==> config.mk <==
export PLATFORM = asap7
export DESIGN_NAME = alu_issue
export DESIGN_NICKNAME = d
export VERILOG_FILES = /design/src/rtl/alu_issue.sv
export SDC_FILE = /design/constraint.sdc
export NUM_CORES = 1
export LEC_CHECK = 0
export ABC_CLOCK_PERIOD_IN_PS = 270
export BUFFER_PORTS_ARGS = -buffer_cell BUFx2_ASAP7_75t_R
export CAP_MARGIN = 15
export CORE_MARGIN = 1
export CORE_UTILIZATION = 39
export CORNER = TC
export CTS_BUF_LIST = BUFx2_ASAP7_75t_R BUFx4_ASAP7_75t_R BUFx8_ASAP7_75t_R
export DETAILED_ROUTE_END_ITERATION = 8
export PLACE_DENSITY = 0.76
export SETUP_SLACK_MARGIN = 2.0
export SYNTH_ARGS = -nofsm -noshare
export SYNTH_HDL_FRONTEND = slang
export SYNTH_SLANG_ARGS = --single-unit
==> constraint.sdc <==
# times in ps, capacitances in fF
create_clock -name clk -period 270 [get_ports clk]
set_input_delay 27 -clock clk [delete_from_list [all_inputs] [get_ports clk]]
set_output_delay 27 -clock clk [all_outputs]
set_load 2 [all_outputs]
==> src/rtl/alu_issue.sv <==
// alu_issue: RV32I ALU issue stage. Decodes the incoming instruction into
// an ALU operation plus two operands and holds the result in a 2-entry
// FIFO (head + skid) so upstream can keep streaming while the ALU stalls.
//
// Ports:
//   clk, rst               clock, synchronous active-high reset
//   inValid / inReady      upstream handshake (inReady low only when FULL)
//   inst, pc               instruction word and its address
//   rs1Data, rs2Data       register-file read values for this instruction
//   flush                  drop everything buffered and incoming
//   outValid / outReady    downstream handshake for the head entry
//   aluOp, aluX, aluY      head entry: operation and operands
//   illegal                head entry failed decode (issued with ADD 0,0)
//
// Build option: define ALU_ISSUE_BRANCH_EN to decode conditional branches
// (opcode 1100011) into compare operations; otherwise they are illegal.
module alu_issue (
    input  logic        clk,
    input  logic        rst,
    input  logic        inValid,
    output logic        inReady,
    input  logic [31:0] inst,
    input  logic [31:0] pc,
    input  logic [31:0] rs1Data,
    input  logic [31:0] rs2Data,
    input  logic        flush,
    output logic        outValid,
    input  logic        outReady,
    output logic [3:0]  aluOp,
    output logic [31:0] aluX,
    output logic [31:0] aluY,
    output logic        illegal
);
    localparam logic [3:0] OP_ADD = 4'h0, OP_SUB = 4'h1, OP_OR  = 4'h2,
                           OP_XOR = 4'h3, OP_AND = 4'h4, OP_SLTU = 4'h5,
                           OP_SLT = 4'h6, OP_SRL = 4'h7, OP_SRA = 4'h8,
                           OP_SLL = 4'h9, OP_GEU = 4'hB, OP_GE  = 4'hC,
                           OP_EQ  = 4'hD, OP_NE  = 4'hE;

    typedef enum logic [1:0] {S_EMPTY, S_ONE, S_FULL} state_t;

    // ---------------- decode ----------------
    logic [6:0]  w_opc;
    logic [2:0]  w_f3;
    logic [6:0]  w_f7;
    logic [3:0]  w_op;
    logic [31:0] w_x, w_y;
    logic        w_bad;
    logic [68:0] w_dec;    // {illegal, op, x, y}
    logic        w_unused; // register-index fields are not needed here

    assign w_opc    = inst[6:0];
    assign w_f3     = inst[14:12];
    assign w_f7     = inst[31:25];
    assign w_unused = ^{inst[11:7], inst[19:15]};

    always_comb begin
        w_op  = OP_ADD;
        w_x   = rs1Data;
        w_y   = rs2Data;
        w_bad = 1'b0;
        case (w_opc)
            7'b0110011: begin
                // funct7 0x20 is only meaningful for SUB and SRA
                if (w_f7 == 7'h00 ||
                    (w_f7 == 7'h20 && (w_f3 == 3'b000 || w_f3 == 3'b101))) begin
                    case (w_f3)
                        3'b000:  w_op = w_f7[5] ? OP_SUB : OP_ADD;
                        3'b001:  w_op = OP_SLL;
                        3'b010:  w_op = OP_SLT;
                        3'b011:  w_op = OP_SLTU;
                        3'b100:  w_op = OP_XOR;
                        3'b101:  w_op = w_f7[5] ? OP_SRA : OP_SRL;
                        3'b110:  w_op = OP_OR;
                        default: w_op = OP_AND;
                    endcase
                end else begin
                    w_bad = 1'b1;
                end
            end
            7'b0010011: begin
                w_y = {{20{inst[31]}}, inst[31:20]};
                case (w_f3)
                    3'b000:  w_op = OP_ADD;
                    3'b001: begin
                        w_op = OP_SLL;
                        w_y  = {27'd0, inst[24:20]};
                    end
                    3'b010:  w_op = OP_SLT;
                    3'b011:  w_op = OP_SLTU;
                    3'b100:  w_op = OP_XOR;
                    3'b101: begin
                        w_op = inst[30] ? OP_SRA : OP_SRL;
                        w_y  = {27'd0, inst[24:20]};
                    end
                    3'b110:  w_op = OP_OR;
                    default: w_op = OP_AND;
                endcase
            end
            7'b0110111: begin
                w_x = 32'd0;
                w_y = {inst[31:12], 12'h000};
            end
            7'b0010111: begin
                w_x = pc;
                w_y = {inst[31:12], 12'h000};
            end
`ifdef ALU_ISSUE_BRANCH_EN
            7'b1100011: begin
                case (w_f3)
                    3'b000:  w_op = OP_EQ;
                    3'b001:  w_op = OP_NE;
                    3'b100:  w_op = OP_SLT;
                    3'b101:  w_op = OP_GE;
                    3'b110:  w_op = OP_SLTU;
                    3'b111:  w_op = OP_GEU;
                    default: w_bad = 1'b1;
                endcase
            end
`endif
            default: w_bad = 1'b1;
        endcase
        // Illegal entries travel as a harmless ADD 0,0
        if (w_bad) begin
            w_op = OP_ADD;
            w_x  = 32'd0;
            w_y  = 32'd0;
        end
    end

    assign w_dec = {w_bad, w_op, w_x, w_y};

    // ---------------- FIFO control ----------------
    state_t      r_state, w_next;
    logic [68:0] r_head, r_skid;
    logic        w_acc, w_pop;
    logic        w_ld_head, w_ld_skid, w_shift;

    always_ff @(posedge clk) begin
        if (rst) r_state <= S_EMPTY;
        else     r_state <= w_next;
    end

    always_comb begin
        w_next    = r_state;
        inReady   = (r_state != S_FULL);
        outValid  = (r_state != S_EMPTY);
        w_acc     = inValid && inReady;
        w_pop     = outValid && outReady;
        w_ld_head = 1'b0;
        w_ld_skid = 1'b0;
        w_shift   = 1'b0;
        if (flush) begin
            w_next = S_EMPTY;
        end else begin
            case (r_state)
                S_EMPTY: if (w_acc) begin
                    w_next    = S_ONE;
                    w_ld_head = 1'b1;
                end
                S_ONE: begin
                    if (w_acc && w_pop) begin
                        w_ld_head = 1'b1;
                    end else if (w_acc) begin
                        w_next    = S_FULL;
                        w_ld_skid = 1'b1;
                    end else if (w_pop) begin
                        w_next = S_EMPTY;
                    end
                end
                default: if (w_pop) begin
                    w_next  = S_ONE;
                    w_shift = 1'b1;
                end
            endcase
        end
    end

    always_ff @(posedge clk) begin
        if (rst) begin
            r_head <= '0;
            r_skid <= '0;
        end else begin
            if (w_ld_head)    r_head <= w_dec;
            else if (w_shift) r_head <= r_skid;
            if (w_ld_skid)    r_skid <= w_dec;
        end
    end

    assign illegal = r_head[68];
    assign aluOp   = r_head[67:64];
    assign aluX    = r_head[63:32];
    assign aluY    = r_head[31:0];
endmodule

==> results of run 1 <==
[stage by stage]
step	setup slack [ps]	utilization	total power, mW	hold slack (ps)
6_report	1.61	0.492	1.35	1.02
5_1_grt	-4.05	0.492	1.37	0.0974
4_1_cts	2.25	0.486	1.34	0.0168
3_5_place_dp	-20.3	0.456	0.831	61.6
3_3_place_gp	-19.1	0.456	0.830	61.4
2_1_floorplan	-4.69	-	0.767	34.3
[worst paths after layout]
check,start,to,slack (ps)
max,r_state[1],r_head[48],2
max reg2reg,r_state[1],r_head[48],2
min reg2reg,r_skid[33],r_skid[33],62
min,rs1Data[25],r_head[57],1
[repair_timing]
action / in CTS / in global routing
endpoints found under the hold margin: 61 / 13
gates resized for setup: 2 / 10
pin swaps: 1 / 14
cloned: 0 / 3
setup buffers: 0 / 7
endpoints found under the setup margin: 5 / 31
hold buffers: 57 / 11
[power by group]
part / internal [mW] / switching [mW] / leakage (nW) / total (mW)
clock network: 0.256 / 0.260 / 5.75 / 0.517
registers: 0.620 / 0.00203 / 30.7 / 0.622
logic: 0.0968 / 0.110 / 107 / 0.207
total: 0.974 / 0.372 / 144 / 1.35
[logic make-up (layout without fill, tap and decap cells)]
kind of cell | count (synthesis) | in the layout | synth area share
xor+xnor | 1 | 1 | 0.00135
compound gates | 338 | 338 | 0.317
simple gates | 282 | 282 | 0.218
buf+inv | 236 | 517 | 0.119
flops | 140 | 140 | 0.344
[area by class of cell]
type                    count  area [sq um]  share of cell area
repair buffers            348          28.7               0.194
flip-flops and latches    140          40.8               0.277
clock inverters            12          1.28             0.00869
clock buffers              20          3.32              0.0225
well taps                 128          3.73              0.0253
inverters                 137          6.01              0.0407
multi-input cells         621          63.8               0.432
[sequential cells by signal (all words and copies together), names as in the netlist]
name and cells:
r_skid 69, r_state 2, r_head 69
[routing by layer]
metal	vias to the layer above	routed length [um]	track usage
M7	-	0	0
M6	0	0	0
M5	0	72	0.0179
M4	99	460	0.0374
M3	887	1540	0.192
M2	5591	1220	0.245
M1	4050	-	-
[worst max-delay path, delay by kind of cell, from the launching register on]
kind / cells / cell delay [ps]
flip-flops: 1 / 65
AO/OA/AOI/OAI: 3 / 69
AND/OR/NAND/NOR: 2 / 48
buffers and inverters: 3 / 67
[cell usage in the layout (no fill, tap or decap), types with 2 or more instances in the layout]
cell type | Yosys | routed
INVx6 | 0 | 2
BUFx4 | 0 | 2
AND3x1 | 27 | 27
AND2x2 | 7 | 7
BUFx4f | 0 | 3
AOI211x1 | 8 | 8
INVx1 | 137 | 136
BUFx6f | 1 | 28
OR3x1 | 91 | 91
BUFx12f | 4 | 2
AO32x1 | 55 | 55
INVx3 | 0 | 4
DFFHQNx1 | 140 | 139
NOR2x2 | 1 | 2
OA21x2 | 62 | 62
OR4x1 | 52 | 52
OAI21x1 | 38 | 38
AO21x1 | 68 | 67
INVx2 | 0 | 2
OR2x2 | 28 | 28
BUFx8 | 0 | 18
AOI21x1 | 70 | 70
AO221x1 | 12 | 12
NAND2x1 | 31 | 30
AND5x1 | 4 | 4
AOI22x1 | 3 | 3
BUFx2 | 91 | 263
INVx5 | 0 | 2
INVx4 | 0 | 2
AO22x1 | 12 | 12
NOR2x1 | 36 | 35
OA211x2 | 10 | 10
BUFx3 | 3 | 52
==> results, run 1 <==
- Summed over all failing endpoints, the final setup total negative slack is 0 ps.
- Sorting the synthesized cells by how often they occur yields DFFHQNx1 (140), INVx1 (137), BUFx2 (91), OR3x1 (91), AOI21x1 (70).
- The worst max-slew margin expressed relative to the limit is 0.603.
- In this run the remaining antenna-violating nets after routing total 0.
- The clock latency reported for the late side of the worst-skew pair is about 80 ps.
- The number of inserted diodes is 0.
- Across the routed clock network, the largest skew measured is roughly 4.4 ps.
- The maximum clock rate is roughly 3700 MHz.
- The TritonCTS clock tree is built.
- At the pin with the least slew margin, the transition time is ~130 ps.
- Before antenna repair, the detailed router went through 4 iterations.
- Counting along the longest clock path gives a buffer depth of 2.
- The number of buffers inserted during clock tree synthesis is 17.
- The worst hold path class is primary input to flop.
- By startpoint and endpoint, the worst setup path is classified as flop to flop.
- The number of DRC violations after detailed-routing iteration 0 is around 280.
- The CTS sink count is 140.
- In this run the cell area of the synthesized design comes to 119 sq um.
- From left edge to right edge, the die measures 19.4 um.
- For this run, the number of Yosys warnings is 1.
- The number of global-route vias before repair came to 9404.
- The maximum resistive drop on vdd is about 0.0043 V.
- For this run, the leading register cell type out of synthesis is DFFHQNx1.
- The signal on the critical path passes through INVx1, NAND2x1, AO21x2, BUFx6f, BUFx4f, AO21x1, OR3x1, AOI21x1.
- In the final layout, the share of cells above drive strength 1 is 0.389.
- For this run, the post-layout net count is around 1400.
- The share of synthesized area occupied by flip-flops and latches is 0.344.
- Each instance of the synthesized netlist takes up on average 0.119 sq um.
- The region available for standard cell placement spans approximately 300 sq um.
- The height of the die is ~19 um.
- The initial standard-cell utilization of the core is 0.395.
- In this run the number of H-tree levels came out at 4.
- The worst setup path is launched from a flop.
- At the worst endpoint, the required time is 332 ps.
- After detailed routing, the number of remaining DRC violations is 0.
- The cell sitting at the root of the clock tree is a BUFx4.
- Once placement completed, the tool counted placed cells totaling approximately 1300.
- The analysis attributes to cell leakage a power of ~140 nW.
- In this run the cell area measured after placement is about 140 sq um.
- Setup violations remaining at the end of the flow were counted as 0.
- The number of fill cells is 1462.
- The final max-slew violation count is 0.
- The number of core rows is 64.
- The first global-routing pass estimated approximately 5 mm of wire.
- The number of cells on the worst reg-to-reg path is 8.
- During placement, the flow inserted port buffers numbering 198.
- Max-cap violations in this run came to 0.
- The flow ran to the end, and the final reports show no timing, DRC or antenna violations.
- Clock-pin slew was measured on the worst setup and hold paths at approximately 18 ps.
- The clock period minus final worst setup slack is approximately 270 ps.
- The global-route usage over all layers is 0.101.
- The top-level port count is between 200 and 250.
- Entering global routing, the biggest net connects 50 pins.
- The final layout contains routed wiring with a total length of 3.29 mm.
- The hold path depth is 5.
- The most repeated cell in the gate-level netlist after synthesis is DFFHQNx1.
- Setup repair after global routing could not meet its margin everywhere.
- Ranked by total cell area, the synthesized netlist is headed by DFFHQNx1 (34%), AOI21x1 (6.9%), OR3x1 (6.7%).
- Summed over all layers, the global routing overflow is 0.
- The routed layout has 10600 vias.
- In the finished design, the share of the clock period the worst path needs comes to 0.994.
- Synthesis inferred 140 register bits.
- The post-synthesis async set-or-reset flop share is 0.
- The critical path arrival is about 330 ps.
- The cell type of the slowest stage on the worst timing path is DFFHQNx2.
- The final cell count without fillers is around 1400.
- The overall die area is 378 sq um.
- Once layout is done, the placed cells without fillers occupy 148 sq um.
- The congestion estimate from routability-driven global placement came to roughly 0.57.
- Along the worst path, the maximum fanout reaches 7.
- The synthesized instance count is approximately 1000.
- The total half-perimeter wirelength after legalization and detailed placement is about 2.3 mm.
- Summed over all instances, the cell type with the most area after synthesis is DFFHQNx1.
- Of the post-synthesis cell area, the dominant cell type holds 0.344.
- The type of destination of the critical path is a flop.
- The layout-stage area growth over the synthesis result is 24.6%.
- The largest single stage delay on the critical path is roughly 65 ps.
- Power spread over the standard cell area amounts to slightly above 9000 nW/um^2.
- The average wire per cell in the routed design is around 2.3 um.
- The net count of the mapped netlist is 1130.
- The via density per instance is between 7 and 8.
- The number of distinct library cells after synthesis is 30.
- The total count of hold-check failures in the final report was 0.
Power figures use the tool's default switching activity.
==> inputs of run 2 (changes only) <==
- ABC_AREA: not set -> 1
- CORE_UTILIZATION: 39 -> 52
- PLACE_DENSITY: 0.76 -> 0.92
- SLEW_MARGIN: not set -> 20
==> run 2 against run 1 <==
  * Fmax grew 2.4%
  * Clock power fell by 2%
  * Routed wire length shrank 9.1%
  * Worst setup slack improved by 6.3 ps
  * Critical path depth up 1
  * Largest power group unchanged
  * Sequential share of layout area down 1.4 points
  * Critical endpoint is now r_head[24]
  * Count of clock-buffer cells in the layout fell by 2
  * Synthesized cell count increased by 3.8%
==> results, run 2 <==
- The post-layout instance area is 156 sq um (+5.3%).
- The average wire per cell in the routed design is 2.06 um (-12%).
- The cell class contributing the biggest share of worst-path delay is buffers and inverters.
- The average cell area after synthesis is 0.119 sq um (+0.27%).
- The part of the total power dissipated in combinational logic is 0.218 (+0.064).
- The maximum resistive drop on vdd is 0.00351 V (-18%).
- The top cell types in the final layout, fill and taps aside, are BUFx2 (283), AO21x1 (155), AOI21x1 (142).
- The number of distinct library cells after synthesis is 24 (-20%).
- The number of core rows came to 56 (-13%).
- The sequential fraction of design power is 0.444 (-0.018).
- The startpoint-to-endpoint class of the critical path is flop to flop.
- The number of fill cells was 1058 (-28%).
- Traced cell by cell, the critical path runs through NAND2x1, INVx2, NAND2x2, NOR2x2, BUFx6f, BUFx3, OAI21x1, NAND2x1, AOI21x1.
- The routed length on M3 was 1.49 mm (-3.2%).
- The maximum single-stage delay on the critical path is 57 ps (-8 ps).
- The share of synthesized area occupied by flip-flops and latches came to 0.331 (-0.0135).
- The most used cell along the critical path is NAND2x1.
- The post-synthesis async set-or-reset flop share is 0 (unchanged).
- The busiest layer in global routing is M2.
- The placed standard-cell area is 143 sq um (+4.2%).
- The portion of synthesized cell area occupied by the leading cell type is 0.331 (-0.0135).
- The critical path arrival is 327 ps (-4 ps).
- The remaining routing DRC violations was 0 (unchanged).
- The synthesized instance count is 1035 (+3.8%).
- The setup clock skew after layout is 4.62 ps (+0.205 ps).
- The pin count of the biggest net entering global routing is 41 (-18%).
- The switching share of power is 0.307 (+0.0300).
- The predominant post-synthesis flop cell is DFFHQNx1.
- The total count of hold-check failures in the final report is 0 (unchanged).
- The last weighted congestion value of the routability-driven placer is 0.557 (-1.5%).
- The clock period minus final worst setup slack came to 262 ps (-6.34 ps).
- In the synthesized netlist, the cells that appear most often are AO21x1 (155), AOI21x1 (142), DFFHQNx1 (140), NAND2x1 (123), INVx1 (117).
- The final max-slew violation count is 0 (unchanged).
- The overall die area is 303 sq um (-20%).
- The residual antenna-violating net count after detailed routing came to 0 (unchanged).
- Setup repair after global routing left no endpoint under its margin.
- The total number of vias is 10000 (-5.6%).
- The M2 wire length came to 1.01 mm (-17%).
- Leaving out fill and tap cells, the most frequent cell in the layout is BUFx2.
- The layout-stage area growth over the synthesis result is 26.0%.
- In the final layout, the registers with the most flip-flops are r_head (69), r_skid (69), r_state (2).
- The post-placement worst setup slack is -8.24 ps (+12.0 ps).
- The TritonCTS clock tree is built.
- The power consumption is 1.50 mW (+11%).
- The power density of the placed cells is 9620 nW/um^2 (+5.5%).
- The first-pass GRT wire length is 4.70 mm (-5.7%).
- The count of final setup violators is 0 (unchanged).
- The worst setup margin is 7.95 ps (+6.34 ps).
- The global-route usage over all layers is 0.119 (+0.0178).
- The top-level port count was 204 (unchanged).
- The worst path buffer plus inverter count is 3 (unchanged).
- The type of origin of the critical path is a flop.
- The number of DRC violations after detailed-routing iteration 0 is 178 (-36%).
- The M3 layer usage reported by global route is 0.244 (+0.0521).
- The internal power was 1.04 mW (+6.5%).
- The wire length after detailed routing came to 2.99 mm (-9.1%).
- The pin slew with the least headroom to its limit came to 130 ps (+3.40 ps).
- The cell leakage power is 139 nW (-3.4%).
- The clock network fraction of total power is 0.337 (-0.047).
- The part of the cycle the worst path needs is 0.971 (-0.0235).
- The worst hold path belongs to the class primary input to flop.
- The peak fanout along the critical path came to 11 (+4).
- The depth of the CTS H-tree was 4 (unchanged).
- The M4 track demand over resource is 0.0388 (+0.00138).
- The residual overflow from global routing came to 0 (unchanged).
- The net count of the mapped netlist came to 1168 (+3.4%).
- The cell taking the most area after synthesis is DFFHQNx1.
- The number of max-capacitance violations reported is 0 (unchanged).
- The number of port buffers is 198 (unchanged).
- The via density per instance is 6.91 (-8.6%).
- The number of detailed-routing iterations run before antenna repair is 4 (unchanged).
- The flop and latch count out of synthesis came to 140 (unchanged).
- The data required time of the critical path is 335 ps (+3 ps).
- The buffer cell driving the clock tree root is BUFx4.
- The clock latency reported for the late side of the worst-skew pair is 79 ps (about the same).
- The height of the die is 17.4 um (-10%).
- The CTS sink count is 140 (unchanged).
- The global-route M2 utilization is 0.270 (+0.0247).
- The maximum clock rate is 3820 MHz (+2.4%).
- On the critical path, the stage with the largest delay is an instance of DFFHQNx1.
- The switching component of the power came to 459 uW (+23%).
- The fraction of final layout cells sized beyond drive strength 1 was 0.342 (-0.0471).
- The clock-pin slew reported for the worst setup and hold paths after clock tree synthesis is 18 ps (about the same).
- The M4 wirelength from detailed routing is 417 um (-9.3%).
- The total number of nets in the final design was 1460 (+4.4%).
- The largest buffer count on any clock path is 2 (unchanged).
- The placeable core region came to 232 sq um (-23%).
- The sum of negative setup slack is 0 ps (unchanged).
- The number of buffers inserted during clock tree synthesis was 17 (unchanged).
- The most repeated cell in the gate-level netlist after synthesis is AO21x1.
- The horizontal extent of the die is 17.4 um (-10%).
- The type of destination of the critical path is a flop.
- The number of global-route vias before repair is 9368 (-0.38%).
- The number of inserted diodes is 0 (unchanged).
- The count of yosys warnings during synthesis is 1 (unchanged).
- By area the synthesized netlist is led by DFFHQNx1 (33%), AOI21x1 (13%), AO21x1 (11%).
- The initial standard-cell utilization of the core is 0.532 (+0.138).
- The total half-perimeter wirelength after legalization and detailed placement is 2.12 mm (-6.8%).
- The netlist area before placement is 123 sq um (+4.1%).
- The flow ran to the end, and the final reports show no timing, DRC or antenna violations.
- The worst max-slew margin expressed relative to the limit came to 0.592 (-0.0106).
-- run 2: cell types whose count changed in the layout (fill, tap and decap cells not counted), sizes merged, moves of 29 or more --
| cell | previous run | this run |
|---|---|---|
| NAND2 | 31 | 123 |
| OR3 | 91 | 1 |
| AO21 | 68 | 155 |
| AOI21 | 70 | 142 |
| NOR2 | 37 | 94 |
| AO32 | 55 | 0 |
| OR4 | 52 | 0 |
| OA21 | 62 | 32 |
| OR2 | 29 | 0 |
-- run 2: cell families after synthesis --
group	count (synthesis)	share of synthesized area
buffers and inverters	203	0.0940
AOI/OAI and AO/OA	428	0.373
DFF	140	0.331
and+or+nand+nor	264	0.202
-- run 2: worst paths after layout --
check | from | endpoint | slack [ps] | cells past startpoint
worst min register to register | r_skid[10] | r_skid[10] | 65 | 2
worst min-delay path | inst[20] | r_head[0] | 5 | 4
worst max register to register | r_state[1] | r_head[24] | 8 | 9
worst max-delay path | r_state[1] | r_head[24] | 8 | 9
-- run 2: final cells by class --
type,count,area (sq um),area share
Multi-Input combinational cell,692,71.3,0.458
Sequential cell,140,40.8,0.263
Timing Repair Buffer,353,29.5,0.190
Inverter,121,5.50,0.0353
Tap cell,112,3.27,0.0210
Clock buffer,18,2.97,0.0191
Clock inverter,14,1.98,0.0128
Timing Repair inverter,2,0.175,0.00113
-- run 2: what timing repair did --
action | 4_1_cts | 5_1_grt
setup endpoints to repair | 57 | 60
endpoints found under the hold margin | 92 | 6
setup buffers | 0 | 9
gates cloned | 0 | 2
pin swaps | 1 | 1
hold buffers | 82 | 3
resized for setup | 6 | 13
-- run 2: stage by stage --
step	instances	hold slack, ps	util
4_1_cts	1439	0.545	0.663
6_report	1452	5.44	0.671
5_1_grt	1452	2.21	0.671
3_3_place_gp	1325	61.8	0.615
2_1_floorplan	1035	41.0	-
3_5_place_dp	1325	62.5	0.615
-- run 2: worst min-delay path, cell delays in order --
cell,delay (ps)
BUFx2,18
AO22x1,24
NAND2x1,18
AOI21x1,11
-- run 2: power groups by stage --
stage	sequential [mW]	clock, mW	combinational, mW
2_1_floorplan	0.683	0	0.204
3_3_place_gp	0.686	0	0.292
3_5_place_dp	0.686	0	0.296
4_1_cts	0.664	0.506	0.318
5_1_grt	0.664	0.528	0.342
6_report	0.664	0.505	0.327
-- run 2: routing by layer --
metal / up-vias / share of wire
M7: - / 0
M2: 5205 / 0.34
M6: 0 / 0
M1: 3999 / -
M3: 750 / 0.50
M4: 82 / 0.14
M5: 0 / 0.023
==> inputs of run 3 (changes only) <==
- ABC_AREA: 1 -> not set
- CORE_UTILIZATION: 52 -> 51
- GPL_ROUTABILITY_DRIVEN: not set -> 0
- PLACE_DENSITY: 0.92 -> 0.91
==> run 3 against run 2 <==
  * The run now ends with setup timing unresolved
  * First-iteration DRC count increased by 88%
  * Clock skew fell by 0.38 ps
  * Sequential power fell by 6.2%
  * Total power shrank 10%
  * Highest routed layer unchanged
  * Critical path depth down 2
  * Non-clock buffer count is 6 lower
  * Worst setup slack lost 13 ps
  * Die area down 1.8%
  * Global-route usage is 0.43 points higher
  * Sequential share of layout area is 1.3 points higher
  * Via count increased by 8.0%
  * Register-to-register slack worse by 13 ps
==> results, run 3 (same netlist as run 1, synthesis figures left out) <==
- The horizontal extent of the die is 17.2 um (-0.91%).
- The number of DRC violations after detailed-routing iteration 0 came to 335 (+88%).
- The number of inserted diodes came to 0 (unchanged).
- The top-level port count was 204 (unchanged).
- The pin count of the biggest net entering global routing is 50 (+22%).
- Traced cell by cell, the critical path runs through BUFx12f, NAND2x2, AO21x2, BUFx6f, AO21x1, OR3x1, AOI21x1.
- The post-layout instance area was 148 sq um (-4.8%).
- The residual antenna-violating net count after detailed routing was 0 (unchanged).
- The routed length on M3 is 1.53 mm (+2.7%).
- The number of port buffers is 198 (unchanged).
- The number of core rows is 56 (unchanged).
- The via density per instance is 7.80 (+13%).
- The count of final setup violators is 27 (+27).
- The reg2reg setup slack is -5 ps (-13 ps).
- The library cell used most frequently in the layout, excluding fill and tap cells, is BUFx2.
- The power density of the placed cells is 9070 nW/um^2 (-5.7%).
- The start point of the critical path is r_state[1].
- The worst setup path is captured at a flop.
- The CTS sink count is 140 (unchanged).
- The total count of hold-check failures in the final report is 0 (unchanged).
- The TritonCTS clock tree is built.
- The end point of the critical path is r_head[35].
- The reg-to-reg critical path startpoint is r_state[1].
- The flow ran to the end, but the final reports show violations.
- The M2 wire length is 1.02 mm (+0.79%).
- The remaining routing DRC violations is 0 (unchanged).
- The worst max-slew margin expressed relative to the limit is 0.597 (+0.00474).
- The final max-slew violation count is 0 (unchanged).
- Compared with the post-synthesis result, the final layout area differs by 24.8%.
- The overall die area is 297 sq um (-1.8%).
- The total number of nets in the final design was 1398 (-4.2%).
- On the critical path, the stage with the largest delay is an instance of DFFHQNx2.
- The total half-perimeter wirelength after legalization and detailed placement came to 2.13 mm (+0.58%).
- The global-route usage over all layers is 0.123 (+0.00429).
- The worst hold path class is primary input to flop.
- The sum of negative setup slack came to -55.7 ps (-55.7 ps).
- The residual overflow from global routing is 0 (unchanged).
- The total number of vias came to 10800 (+8.0%).
- The largest buffer count on any clock path is 2 (unchanged).
- The startpoint-to-endpoint class of the critical path is flop to flop.
- The fraction of final layout cells sized beyond drive strength 1 is 0.389 (+0.0471).
- The clock-pin slew reported for the worst setup and hold paths after clock tree synthesis came to 17 ps (about the same).
- In the final layout, the registers with the most flip-flops are r_head (69), r_skid (69), r_state (2).
- The setup clock skew after layout was 4.24 ps (-0.384 ps).
- The part of the cycle the worst path needs is 1.02 (+0.0476).
- The worst setup path is launched from a flop.
- The depth of the CTS H-tree is 4 (unchanged).
- The placed standard-cell area came to 135 sq um (-5.3%).
- The maximum single-stage delay on the critical path came to 74 ps (+17 ps).
- The final core utilization is 0.645 (-0.0256).
- The average wire per cell in the routed design was 2.31 um (+12%).
- The worst setup margin came to -4.89 ps (-12.8 ps).
- The maximum clock rate is 3640 MHz (-4.7%).
- The placeable core region was 229 sq um (-1.1%).
- The maximum resistive drop on vdd is 0.00370 V (+5.4%).
- The initial standard-cell utilization of the core came to 0.517 (-0.0155).
- The height of the die is 17.2 um (-0.91%).
- The root buffer cell chosen for the clock tree is BUFx4.
- The data required time of the critical path came to 332 ps (-3 ps).
- The worst-case reg-to-reg path depth is 7 (-2).
- The number of max-capacitance violations reported is 0 (unchanged).
- The number of detailed-routing iterations run before antenna repair is 4 (unchanged).
- The first-pass GRT wire length came to 4.82 mm (+2.5%).
- The clock period minus final worst setup slack was 275 ps (+12.8 ps).
- The checks that failed: setup timing.
- The wire length after detailed routing is 3.21 mm (+7.1%).
- The peak fanout along the critical path is 13 (+2).
- The end of the worst register-to-register path is r_head[35].
- The clock latency reported for the late side of the worst-skew pair is 79 ps (about the same).
- The number of buffers inserted during clock tree synthesis is 17 (unchanged).
- The pin slew with the least headroom to its limit is 129 ps (-1.52 ps).
- The number of global-route vias before repair is 9685 (+3.4%).
- The library cells used most frequently in the layout, excluding fill and tap cells, are BUFx2 (261), DFFHQNx1 (139), INVx1 (135).
- Setup repair after global routing could not meet its margin everywhere.
- The critical path arrival is 337 ps (+10 ps).
- The cell leakage power came to 145 nW (+4.7%).
- The M4 wirelength from detailed routing is 572 um (+37%).
[run 3: cell count changes in the layout (fill, tap and decap cells not counted), sizes merged, moves of 29 or more]
cell / before / now
AO21: 155 / 68
AO32: 0 / 55
AOI21: 142 / 70
NAND2: 123 / 31
NOR2: 94 / 37
OA21: 32 / 62
OR2: 0 / 29
OR3: 1 / 91
OR4: 0 / 52
[run 3: what timing repair did]
action / in CTS / in global routing
cloned: 1 / 4
setup buffers: 2 / 15
resized for setup: 6 / 22
setup endpoints to repair: 54 / 70
hold buffers: 53 / 12
hold endpoints to repair: 61 / 14
pin swaps: 1 / 8
[run 3: cell type report]
cell class	instances	area, sq um
Fill cell	1081	81.4
Multi-Input combinational cell	622	64.0
Sequential cell	140	40.8
Timing Repair Buffer	347	29.3
Inverter	137	6.02
Tap cell	112	3.27
Clock buffer	19	3.25
Clock inverter	13	1.31
[run 3: worst min-delay path by stage]
| stage | slack, ps | cells after the start | end | startpoint |
|---|---|---|---|---|
| 2_1_floorplan | 34 | 2 | r_state[1] | outReady |
| 3_3_place_gp | 58 | 3 | r_state[1] | outReady |
| 3_5_place_dp | 58 | 3 | r_state[1] | outReady |
| 4_1_cts | 0.003 | 3 | r_skid[15] | inst[15] |
| 5_1_grt | 0.2 | 5 | r_head[56] | rs1Data[24] |
| 6_report | 3 | 5 | r_head[52] | rs1Data[20] |
[run 3: through the flow]
stage / setup slack [ps] / instances / total power, mW / hold slack (ps)
2_1_floorplan: -4.69 / 997 / 0.767 / 34.3
3_3_place_gp: -18.5 / 1272 / 0.824 / 58.4
3_5_place_dp: -20.0 / 1272 / 0.826 / 58.4
4_1_cts: -0.615 / 1360 / 1.32 / 0.00258
5_1_grt: -9.41 / 1390 / 1.37 / 0.219
6_report: -4.89 / 1390 / 1.34 / 2.65
[run 3: metal layers]
metal,share of wire,track usage,vias to the layer above
M6,0,0,0
M3,0.48,0.246,1076
M4,0.18,0.0535,102
M2,0.32,0.276,5612
M5,0.024,0.0260,0
M1,-,-,4052
M7,0,0,-
[run 3: worst max-delay path: cells and delay by family (launching register included)]
family	cells	cell delay (ps)
AO/OA/AOI/OAI	3	79
buffers and inverters	2	57
flip-flops	1	74
AND/OR/NAND/NOR	2	45
[run 3: power breakdown]
part           internal [mW]  switching (mW)
clock network          0.253           0.255
registers              0.621         0.00227
logic                  0.100           0.111
